--- config.mk ---
export PLATFORM = asap7
export DESIGN_NAME = div_seq_flat
export DESIGN_NICKNAME = d
export VERILOG_FILES = /design/src/rtl/div_pkg.sv /design/src/rtl/div_seq_if.sv /design/src/rtl/div_step.sv /design/src/rtl/div_seq.sv /design/src/flat_wrapper.sv
export SDC_FILE = /design/constraint.sdc
export NUM_CORES = 1
export LEC_CHECK = 0
export CORE_UTILIZATION = 60
export CORNER = TC
export DETAILED_ROUTE_END_ITERATION = 8
export DONT_BUFFER_PORTS = 1
export HOLD_SLACK_MARGIN = 3.0
export PLACE_DENSITY = 0.78
export SLEW_MARGIN = 0
export SYNTH_ARGS = -nofsm -noshare
export SYNTH_HDL_FRONTEND = slang
export SYNTH_SLANG_ARGS = --single-unit
--- constraint.sdc ---
# times in ps, capacitances in fF
create_clock -name clock -period 1260 [get_ports clock]
set_clock_uncertainty 20 [all_clocks]
set_input_delay 189 -clock clock [delete_from_list [all_inputs] [get_ports clock]]
set_output_delay 189 -clock clock [all_outputs]
set_load 0.5 [all_outputs]
--- src/rtl/div_pkg.sv ---
`default_nettype none
// ============================================================================
//  Module      : div_pkg
//  Description : Shared types and constants for the sequential divider.
//  Revision    : 1.0 - initial release
// ============================================================================
package div_pkg;

  localparam int DIV_WIDTH   = 32;
  localparam int DIV_LATENCY = DIV_WIDTH + 2;

  typedef enum logic [2:0] {
    IDLE = 3'd0,
    RUN  = 3'd1,
    FIX  = 3'd2,
    DONE = 3'd3,
    ZERO = 3'd4
  } div_state_t;

endpackage : div_pkg
`default_nettype wire

--- src/rtl/div_seq_if.sv ---
`default_nettype none
// ============================================================================
//  Module      : div_seq_if
//  Description : Request/response bundle between the control unit (master)
//                and the sequential divider (slave).
//  Revision    : 1.0 - initial release
// ============================================================================
interface div_seq_if
  import div_pkg::*;
#(
  parameter int WIDTH = DIV_WIDTH
);

  logic             start;
  logic             signed_op;
  logic [WIDTH-1:0] dividend;
  logic [WIDTH-1:0] divisor;
  logic             busy;
  logic             done;
  logic             div_zero;
  logic [WIDTH-1:0] lo;
  logic [WIDTH-1:0] hi;

  modport master (
    output start, signed_op, dividend, divisor,
    input  busy, done, div_zero, lo, hi
  );

  modport slave (
    input  start, signed_op, dividend, divisor,
    output busy, done, div_zero, lo, hi
  );

endinterface : div_seq_if
`default_nettype wire

--- src/rtl/div_step.sv ---
`default_nettype none
// ============================================================================
//  Module      : div_step
//  Description : One combinational restoring-division iteration. Shifts the
//                next dividend bit into the partial remainder, trial-subtracts
//                the divisor and shifts the resulting quotient bit in.
//  Revision    : 1.0 - initial release
// ============================================================================
module div_step
  import div_pkg::*;
#(
  parameter int WIDTH = DIV_WIDTH
) (
  input  logic [WIDTH-1:0] i_rem,
  input  logic [WIDTH-1:0] i_quo,
  input  logic [WIDTH-1:0] i_divisor,
  output logic [WIDTH-1:0] o_rem,
  output logic [WIDTH-1:0] o_quo
);

  // One extra bit: the shifted remainder can reach 2*divisor-1.
  logic [WIDTH:0] w_shifted;
  logic [WIDTH:0] w_trial;

  assign w_shifted = {i_rem, i_quo[WIDTH-1]};
  assign w_trial   = w_shifted - {1'b0, i_divisor};

  // Keep the subtraction only when it did not borrow.
  always_comb begin
    o_rem = w_shifted[WIDTH-1:0];
    o_quo = {i_quo[WIDTH-2:0], 1'b0};
    if (!w_trial[WIDTH]) begin
      o_rem    = w_trial[WIDTH-1:0];
      o_quo[0] = 1'b1;
    end
  end

endmodule : div_step
`default_nettype wire

--- src/rtl/div_seq.sv ---
`default_nettype none
// ============================================================================
//  Module      : div_seq
//  Description : Sequential WIDTH-bit integer divider (DIV/DIVU). One quotient
//                bit per clock, WIDTH+2 cycle latency, divide-by-zero pulse.
//                Build option: DIV_SIGNED_EN enables signed operation; when
//                undefined every request is treated as unsigned.
//  Revision    : 1.0 - initial release
// ============================================================================
module div_seq
  import div_pkg::*;
#(
  parameter int WIDTH = DIV_WIDTH
) (
  input  logic     clock,
  input  logic     reset,
  div_seq_if.slave bus
);

  localparam int               CNT_W  = $clog2(WIDTH);
  localparam logic [CNT_W-1:0] C_LAST = CNT_W'(WIDTH - 1);

  div_state_t       r_state;
  logic [CNT_W-1:0] r_count;
  logic [WIDTH-1:0] r_rem;
  logic [WIDTH-1:0] r_quo;
  logic [WIDTH-1:0] r_divMag;
  logic             r_busy;
  logic             r_done;
  logic             r_divZero;
  logic [WIDTH-1:0] r_hi;
  logic [WIDTH-1:0] r_lo;

  logic [WIDTH-1:0] w_magA;
  logic [WIDTH-1:0] w_magB;
  logic [WIDTH-1:0] w_remNext;
  logic [WIDTH-1:0] w_quoNext;
  logic [WIDTH-1:0] w_hiFix;
  logic [WIDTH-1:0] w_loFix;

`ifdef DIV_SIGNED_EN
  logic r_negQ;
  logic r_negR;
  logic w_negA;
  logic w_negB;

  // Magnitudes fit WIDTH bits unsigned, including the most negative value.
  assign w_negA  = bus.signed_op & bus.dividend[WIDTH-1];
  assign w_negB  = bus.signed_op & bus.divisor[WIDTH-1];
  assign w_magA  = w_negA ? -bus.dividend : bus.dividend;
  assign w_magB  = w_negB ? -bus.divisor  : bus.divisor;
  // Quotient negated on differing signs; remainder follows the dividend.
  assign w_loFix = r_negQ ? -r_quo : r_quo;
  assign w_hiFix = r_negR ? -r_rem : r_rem;
`else
  assign w_magA  = bus.dividend;
  assign w_magB  = bus.divisor;
  assign w_loFix = r_quo;
  assign w_hiFix = r_rem;
`endif

  div_step #(.WIDTH(WIDTH)) u_step (
    .i_rem     (r_rem),
    .i_quo     (r_quo),
    .i_divisor (r_divMag),
    .o_rem     (w_remNext),
    .o_quo     (w_quoNext)
  );

  // Control FSM, iteration datapath and registered outputs.
  always_ff @(posedge clock) begin
    if (reset) begin
      r_state   <= IDLE;
      r_count   <= '0;
      r_rem     <= '0;
      r_quo     <= '0;
      r_divMag  <= '0;
      r_busy    <= 1'b0;
      r_done    <= 1'b0;
      r_divZero <= 1'b0;
      r_hi      <= '0;
      r_lo      <= '0;
`ifdef DIV_SIGNED_EN
      r_negQ    <= 1'b0;
      r_negR    <= 1'b0;
`endif
    end else begin
      r_done    <= 1'b0;
      r_divZero <= 1'b0;
      unique case (r_state)
        IDLE: begin
          if (bus.start) begin
            r_busy <= 1'b1;
            if (bus.divisor == '0) begin
              // No iteration; hi/lo keep their previous values.
              r_state   <= ZERO;
              r_done    <= 1'b1;
              r_divZero <= 1'b1;
            end else begin
              r_state  <= RUN;
              r_count  <= '0;
              r_rem    <= '0;
              r_quo    <= w_magA;
              r_divMag <= w_magB;
`ifdef DIV_SIGNED_EN
              r_negQ   <= w_negA ^ w_negB;
              r_negR   <= w_negA;
`endif
            end
          end
        end
        RUN: begin
          r_rem   <= w_remNext;
          r_quo   <= w_quoNext;
          r_count <= r_count + 1'b1;
          if (r_count == C_LAST) begin
            r_state <= FIX;
          end
        end
        FIX: begin
          r_hi    <= w_hiFix;
          r_lo    <= w_loFix;
          r_done  <= 1'b1;
          r_state <= DONE;
        end
        DONE, ZERO: begin
          r_busy  <= 1'b0;
          r_state <= IDLE;
        end
        default: begin
          r_busy  <= 1'b0;
          r_state <= IDLE;
        end
      endcase
    end
  end

  assign bus.busy     = r_busy;
  assign bus.done     = r_done;
  assign bus.div_zero = r_divZero;
  assign bus.hi       = r_hi;
  assign bus.lo       = r_lo;

endmodule : div_seq
`default_nettype wire

--- src/flat_wrapper.sv ---
// flat-port wrapper written by rule: the top's interface ports become plain ports
module div_seq_flat import div_pkg::*;
#(
  parameter int WIDTH = DIV_WIDTH
)
  (clock, reset, bus_start, bus_signed_op, bus_dividend, bus_divisor, bus_busy, bus_done, bus_div_zero, bus_lo, bus_hi);
  div_seq_if #(.WIDTH(WIDTH)) bus_i ();
  input  logic clock;
  input  logic reset;
  input wire logic [$bits(bus_i.start)-1:0] bus_start;
  input wire logic [$bits(bus_i.signed_op)-1:0] bus_signed_op;
  input wire logic [$bits(bus_i.dividend)-1:0] bus_dividend;
  input wire logic [$bits(bus_i.divisor)-1:0] bus_divisor;
  output wire logic [$bits(bus_i.busy)-1:0] bus_busy;
  output wire logic [$bits(bus_i.done)-1:0] bus_done;
  output wire logic [$bits(bus_i.div_zero)-1:0] bus_div_zero;
  output wire logic [$bits(bus_i.lo)-1:0] bus_lo;
  output wire logic [$bits(bus_i.hi)-1:0] bus_hi;
  assign bus_i.start = bus_start;
  assign bus_i.signed_op = bus_signed_op;
  assign bus_i.dividend = bus_dividend;
  assign bus_i.divisor = bus_divisor;
  assign bus_busy = bus_i.busy;
  assign bus_done = bus_i.done;
  assign bus_div_zero = bus_i.div_zero;
  assign bus_lo = bus_i.lo;
  assign bus_hi = bus_i.hi;
  div_seq #(.WIDTH(WIDTH)) u_core (.clock(clock), .reset(reset), .bus(bus_i));
endmodule
Yosys cells after proc, flatten, opt, wreduce, memory -nomap -nowiden:

Index checks and enable logic that the tools add are counted.

* output and inout port bits: 67
* input bits: 68
* logic and storage cells: 50
* register bits after elaboration: 171

* reduce and logical (&&, ||, !) cells: 9
* bitwise logic cells: 3
* mux-type cells: 20
* add/sub/neg operators: 2
* equal/unequal tests: 6

Operators by type and width (number)
* $mux 32: 5
* $pmux 32 s2: 2
* $sub 33x32->33: 1
* $logic_not 32->1: 1
* $mux 5: 2
* $pmux 5 s2: 1
* $mux 3: 3
* $pmux 3 s3: 1
* $reduce_and 3->1: 2
* $add 5x1->5 const B: 1
* $eq 5x5->1 const B: 1
* $mux 1: 4
* $ne 2x2->1 const B: 2
* $pmux 1 s2: 2
* $reduce_and 2->1: 2
* $reduce_or 2->1: 2
* $eq 3x1->1 const B: 1
* $eq 3x2->1 const B: 1
* $logic_not 3->1: 1
* $not 1->1: 3
* $ne 2x1->1 const B: 1
* $reduce_bool 2->1: 1

Depth between registers and ports, before layout:

Gate-level depths: netlist of run 1.

* word-level depth: 4
* mapped depth: 13
* mapped depth without buffers: 12

Modules after synthesis:

A second synthesis of run 1 with hierarchy kept.

* cell total of the unflattened synthesis: 1380
* area total of the unflattened synthesis: 168.807 um^2

By module, submodules not included
* div_seq: cells each 896, sequential area each 49.864 um^2, times used 1, area each 116.640 um^2
* div_step: cells each 484, sequential area each 0.000 um^2, times used 1, area each 52.167 um^2

Worst setup path after synthesis of run 1:

Ideal clock, no wire load.

* kind: in2reg
* from: input bus_divisor[13]
* to: register u_core.r_count[2]
* setup time: 20.7 ps
* slack: 751.1 ps
* required time: 1219.3 ps
* data arrival time: 468.2 ps
* stages on the path: 9
* path buffers: 2
* path through: OR4x1 > OR5x1 > OR4x1 > BUFx2 > AND2x2 > BUFx2 > OR3x1 > OA21x2 > NOR2x1

* word-level cells in the longest chain between the ends: 3

RTL lines
* start, declared: line flat_wrapper.sv:13 `input wire logic [$bits(bus_i.divisor)-1:0] bus_divisor;`
* $logic_not 32->1: line div_seq.sv:94 `if (bus.divisor == '0) begin`
* $ne 2x2->1 (no line)
* $reduce_and 3->1 (no line)
* end signal, assigned: line div_seq.sv:115 `r_count <= r_count + 1'b1;`
* end, declared: line div_seq.sv:24 `logic [CNT_W-1:0] r_count;`

Every way passes these cells.
A chain may end at the register's enable or synchronous reset.

Final worst setup path of run 1:

* from: register u_core.r_divMag[13]
* to: register u_core.r_rem[25]

* word-level cells in the longest chain between the ends: 3

RTL lines
* start, declared: line div_seq.sv:27 `logic [WIDTH-1:0] r_divMag;`
* start signal, assigned: line div_seq.sv:104 `r_divMag <= w_magB;`
* $sub 33x32->33: line div_step.sv:26 `assign w_trial = w_shifted - {1'b0, i_divisor};`
* $mux 32: line div_step.sv:32 `if (!w_trial[WIDTH]) begin`
* $pmux 32 s2: line div_seq.sv:90 `unique case (r_state)`
* end signal, assigned: line div_seq.sv:113 `r_rem <= w_remNext;`
* end, declared: line div_seq.sv:25 `logic [WIDTH-1:0] r_rem;`

Every way passes these cells.

==> flow_summary.ini, run 1 <==
[logic_synthesis]
yosysUniqueCellTypes = 41
ys_seq_area_frac = 0.3472
synth-compound-area-share = 0.3091
ys_ff_latch = 171
yosys_warnings = 1
synth_comb_area_leader = compound AO/OA/AOI/OAI gates
synth_adder_area_share = 0.006904
synth_area_per_cell_um2 = 0.1313
synth-simple-area-share = 0.1824
synthCells = 1094
synthFlopType = DFFHQNx1
netlist_area_um2 = 143.6
synth-xor-area-share = 0.07533
synth_top_area_share = 0.3472
synth_area_leaders = DFFHQNx1 (35%), OA211x2 (13%), NAND2x1 (6.3%)
synthArstFlopShare = 0
synth_top_area_cell = DFFHQNx1
synth_nets = 1163

[placement]
gp_congestion = 0.6016
io_buffers = 0
hpwl_um = 2019

[detailed_routing]
drt_iter0_markers = 313
route.vias.total = 10050
vias_per_cell = 8.526
dr.pass1.iters = 4
drc = 0
wl_per_cell_um = 2.472
postRouteAntennaNets = 0
totalWireLength_um = 2915

[clock_tree]
clkSinkCount = 171
cts_made_buffers = 17
cts-resized-gates = 0
path_clk_slew_ps = 21
cts_max_level = 4
cts.path.max_buffers = 2
cts-root-buf = BUFx4
clkLatencyLatePin_ps = 87
cts_hold_buf = 0
cts_setup_buffers = 0
cts_tree = done

[grt]
grt_pass1_vias = 8993
gr-total-overflow = 0
grt_pass1_wl_um = 4533
grt_max_degree = 114
grtUsageTotal = 0.1144

[die]
start_util = 0.6042
core.rowCount = 57
die_height_um = 17.47
io_pins = 135
core_um2 = 237.7
dieWidth_um = 17.47
dieArea_um2 = 305.2

[sta]
slew_viol_final = 0
tightestPinTransition_ps = 246.5
period_minus_slack_ps = 561.8
maxSlewHeadroom = 0.2297
rsz0062_at_grt = false
finalSetupTns_ps = 0
fmax_mhz = 1780
final-hold-violation-count = 0
fin_crit_sh = 0.4459
setup_viol = 0

[critical_path]
reg2reg_from = u_core.r_divMag[13]
path_delay_family = XOR/XNOR gates
cp.required_ps = 1311
reg2reg_depth = 10
critical_path.endpoint = u_core.r_rem[25]
crit_chain = XNOR2x1, AND2x4, AND3x2, OA211x2, AO211x2, AOI221x1, XOR2x2, AND4x1, XNOR2x1, AO32x1
worstPathMaxFanout = 43
crit_top_cell = XNOR2x1
path_class = register to register
end_kind = register
rrSetupSlack_ps = 698
path_depth = 10
cpMaxStageDelayCell = XOR2x2
critPathArrivalTime_ps = 613
crit_start = u_core.r_divMag[13]
crit_buf_inv = 0
rr_endpoint = u_core.r_rem[25]
slowest_delay_ps = 122
start_kind = register

[power]
power.density_nw_per_um2 = 3932
power.share.clock = 0.248
cellLeakagePower_nw = 131.4
p_int_uw = 385.1
swShare = 0.3395
irDropWorstVdd_mv = 1.518
seqPwrFrac = 0.354
switching_power_uw = 198.0
combPwrFrac = 0.398

[job]
drv_cap = 0

[cells_and_area]
synthToLayoutAreaGrowth_pct = 3.269
nets = 1121
final_cell_mix = DFFHQNx1 (171), OA211x2 (155), INVx1 (125)
utilization = 0.6240
fillers = 1245
multi_input_area_um2 = 82.41
seqCellArea_um2 = 49.86
layout_commonest_cell = DFFHQNx1
diodes = 0
drive_gt1_frac = 0.3559

[run_status]
status = complete, no violations

[min_path]
min_path_type = register to register
[cell type report]
cell class              instances  area share
multi-input cells             725      0.5556
flip-flops and latches        171      0.3362
clock buffers                  22     0.02910
inverters                     128     0.03805
well taps                     114     0.02241
repair buffers                  9    0.005309
clock inverters                10     0.01327
[Yosys cell counts, types with 5 or more instances]
library cell and instances:
AND2x2 58, AND3x1 13, AND4x1 11, AO21x1 75, AO221x1 6, AO22x1 13, AO32x1 31, AOI211x1 31
AOI21x1 7, BUFx2 64, DFFHQNx1 171, INVx1 126, MAJx2 6, NAND2x1 103, NAND3x1 14, NOR2x1 11
OA211x2 155, OA21x2 29, OA31x2 5, OAI21x1 7, OR2x2 6, OR3x1 45, OR4x1 10, XNOR2x1 5
XNOR2x2 53, XOR2x2 9
[per-layer routing]
layer	wire [um]	GRT usage	vias up	share of wire
M7	0	0	-	0
M6	0	0	0	0
M5	97	0.02653	0	0.033
M4	321	0.04095	105	0.11
M3	1368	0.2221	624	0.47
M2	1127	0.2704	5523	0.39
M1	-	-	3800	-
[metrics by stage]
| stage | total power, mW | hold slack [ps] | instances | setup slack, ps | area [um2] |
|---|---|---|---|---|---|
| final | 0.5832 | 37.63 | 1179 | 698.2 | 148.3 |
| after global routing | 0.5990 | 38.82 | 1179 | 682.3 | 148.3 |
| after CTS | 0.5830 | 38.01 | 1179 | 699.9 | 148.3 |
| after detailed placement | 0.4423 | 40.99 | 1147 | 629.6 | 142.0 |
| after global placement | 0.4407 | 38.78 | 1147 | 633.4 | 142.0 |
| after floorplan | 0.4316 | 35.95 | 1094 | 751.1 | 143.6 |
[state kept, by name (all words and copies together) (netlist names)]
| signal | flops |
|---|---|
| u_core.bus.busy | 1 |
| u_core.bus.div_zero | 1 |
| u_core.bus.done | 1 |
| u_core.bus.hi | 32 |
| u_core.bus.lo | 32 |
| u_core.r_count | 5 |
| u_core.r_divMag | 32 |
| u_core.r_quo | 32 |
| u_core.r_rem | 32 |
| u_core.r_state | 3 |
[worst min path at each step]
stage	from	endpoint	slack, ps	cells after the start
2_1_floorplan	u_core.r_rem[17]	u_core.r_rem[17]	36	1
3_3_place_gp	u_core.r_rem[17]	u_core.r_rem[17]	39	1
3_5_place_dp	u_core.r_rem[17]	u_core.r_rem[17]	41	1
4_1_cts	u_core.r_quo[13]	u_core.r_quo[14]	38	1
5_1_grt	u_core.r_quo[13]	u_core.r_quo[14]	39	1
6_report	u_core.r_quo[13]	u_core.r_quo[14]	38	1
[power groups by stage]
stage                     Clock [mW]  Sequential (mW)  Combinational [mW]
after detailed placement           0            0.213               0.230
after CTS                      0.146            0.207               0.231
after global routing           0.150            0.208               0.241
after floorplan                    0            0.209               0.222
final                          0.145            0.207               0.232
after global placement             0            0.212               0.228
[cell families (layout without fill, tap and decap cells)]
logic type / after synthesis / count (layout)
AOI/OAI and AO/OA: 371 / 371
DFF: 171 / 171
adders and majority gates: 7 / 7
xor gates and xnor gates: 67 / 67
buffers and inverters: 198 / 169
and+or+nand+nor: 280 / 280
Power figures use the tool's default switching activity.
==> run 2, diff against run 1 <==
- CORE_UTILIZATION: 60 -> 58
- PLACE_DENSITY: 0.78 -> 0.79
- clock period: 1260 -> 470 ps (I/O delays scaled with it)
==> run 2 against run 1 <==
Against the previous run: global-route usage increased by 0.37 points; count of clock-buffer cells in the layout decreased by 3; flip-flop and latch count unchanged.
==> flow_summary.ini, run 2 (same netlist as run 1, synthesis figures left out) <==
[run_status]
status = complete, no violations

[grt]
grt_pass1_wl_um = 4889
gr-total-overflow = 0
grtUsageTotal = 0.1181
grt_max_degree = 115
grt_pass1_vias = 9805

[critical_path]
worstPathMaxFanout = 11
critPathArrivalTime_ps = 517
slowest_delay_ps = 56
cpMaxStageDelayCell = DFFHQNx1
path_class = register to register
start_kind = register
cp.required_ps = 528
crit_start = u_core.r_divMag[0]
end_kind = register
crit_chain = INVx1, AND2x2, FAx1, MAJx2, OA211x2, OA211x2, AO211x2, AOI221x1, XOR2x2, BUFx6f, AND2x2, XNOR2x2, AO32x1
reg2reg_from = u_core.r_divMag[0]

[detailed_routing]
postRouteAntennaNets = 0
wl_per_cell_um = 2.378
wl_m4_um = 362
vias_per_cell = 8.183
wl_m2_um = 1139
drt_iter0_markers = 337
dr.pass1.iters = 4
totalWireLength_um = 3139
routed-wl-m3_um = 1537
drc = 0
route.vias.total = 10800

[die]
core.rowCount = 57
io_pins = 135
core_um2 = 241.0
dieWidth_um = 17.74
dieArea_um2 = 314.5
die_height_um = 17.74
start_util = 0.5959

[sta]
setup_viol = 0
maxSlewHeadroom = 0.07276
finalSetupTns_ps = 0
final-hold-violation-count = 0
fmax_mhz = 2179
rsz0062_at_grt = true
slew_viol_final = 0
hold-worst-slack_ps = 6.704
period_minus_slack_ps = 459.0
fin_crit_sh = 0.9765
tightestPinTransition_ps = 296.7

[cells_and_area]
nets = 1262
fillers = 1198
diodes = 0
utilization = 0.6638
layout_commonest_cell = DFFHQNx1
instances_no_fill = 1320
final_cell_mix = DFFHQNx1 (171), OA211x2 (155), INVx1 (125)
drive_gt1_frac = 0.4312
synthToLayoutAreaGrowth_pct = 11.39

[min_path]
min_path_type = input pin to register
worstHoldStart = reset

[clock_tree]
clkLatencyLatePin_ps = 87
cts_max_level = 4
clkSinkCount = 171
cts.path.max_buffers = 2
path_clk_slew_ps = 21
cts_made_buffers = 17
cts-root-buf = BUFx4
cts_tree = done

[power]
irDropWorstVdd_mv = 4.441
cellLeakagePower_nw = 147.0
power.density_nw_per_um2 = 10310
power_mw = 1.649

[placement]
hpwl_um = 2165
gp_congestion = 0.6282
dp.cells = 1180
io_buffers = 0

[job]
drv_cap = 0
## run 2: cell types whose count changed in the layout (fill, tap and decap cells not counted), sizes merged
cell	delta
INV	+2
BUF	+138
CKINVDC	+1
## run 2: worst paths after layout
kind              slack [ps]  cells after the start          endpoint
setup / recovery          11                     13  u_core.r_rem[13]
hold / removal             7                      3  u_core.r_rem[19]
setup reg to reg          11                     13  u_core.r_rem[13]
hold reg to reg           40                      1  u_core.r_quo[16]
## run 2: timing repair
action / CTS / global route
gates resized for setup: 0 / 1
hold buffers: 99 / 3
hold endpoints to repair: 77 / 3
setup buffers: 0 / 6
setup endpoints to repair: 0 / 11
## run 2: area by class of cell
type | count | area [um2] | area share
inverters | 128 | 5.642 | 0.03527
flip-flops and latches | 171 | 49.86 | 0.3117
clock buffers | 19 | 4.010 | 0.02506
well taps | 114 | 3.324 | 0.02078
clock inverters | 13 | 2.566 | 0.01604
repair buffers | 150 | 12.10 | 0.07565
multi-input cells | 725 | 82.46 | 0.5155
## run 2: critical path, delay by kind of cell (launching register included)
kind            cells  cell delay [ps]
xor+xnor            2               82
fa+ha+maj           2               66
flops               1               56
compound gates      5              135
simple gates        2               46
buf+inv             2               39
## run 2: layer usage
| layer | track usage | up-vias | part of all wire |
|---|---|---|---|
| M1 | - | 4082 | - |
| M2 | 0.2739 | 5856 | 0.36 |
| M3 | 0.2403 | 747 | 0.49 |
| M4 | 0.03175 | 117 | 0.12 |
| M5 | 0.02810 | 0 | 0.032 |
| M6 | 0 | 0 | 0 |
| M7 | 0 | - | 0 |
## run 2: where the power goes
group          internal [mW]  switching, mW  leakage, nW  total, mW
clock                  0.201          0.200         8.25      0.400
combinational          0.372          0.327          101      0.699
sequential             0.508         0.0414         38.1      0.550
## run 2: metrics by stage
| step | setup slack [ps] | instance area, um2 |
|---|---|---|
| after CTS | 0.4676 | 159.1 |
| final | 11.04 | 160.0 |
| after global routing | -2.908 | 160.0 |
| after detailed placement | 6.562 | 145.3 |
| after global placement | 10.50 | 145.3 |
| after floorplan | 27.96 | 143.6 |
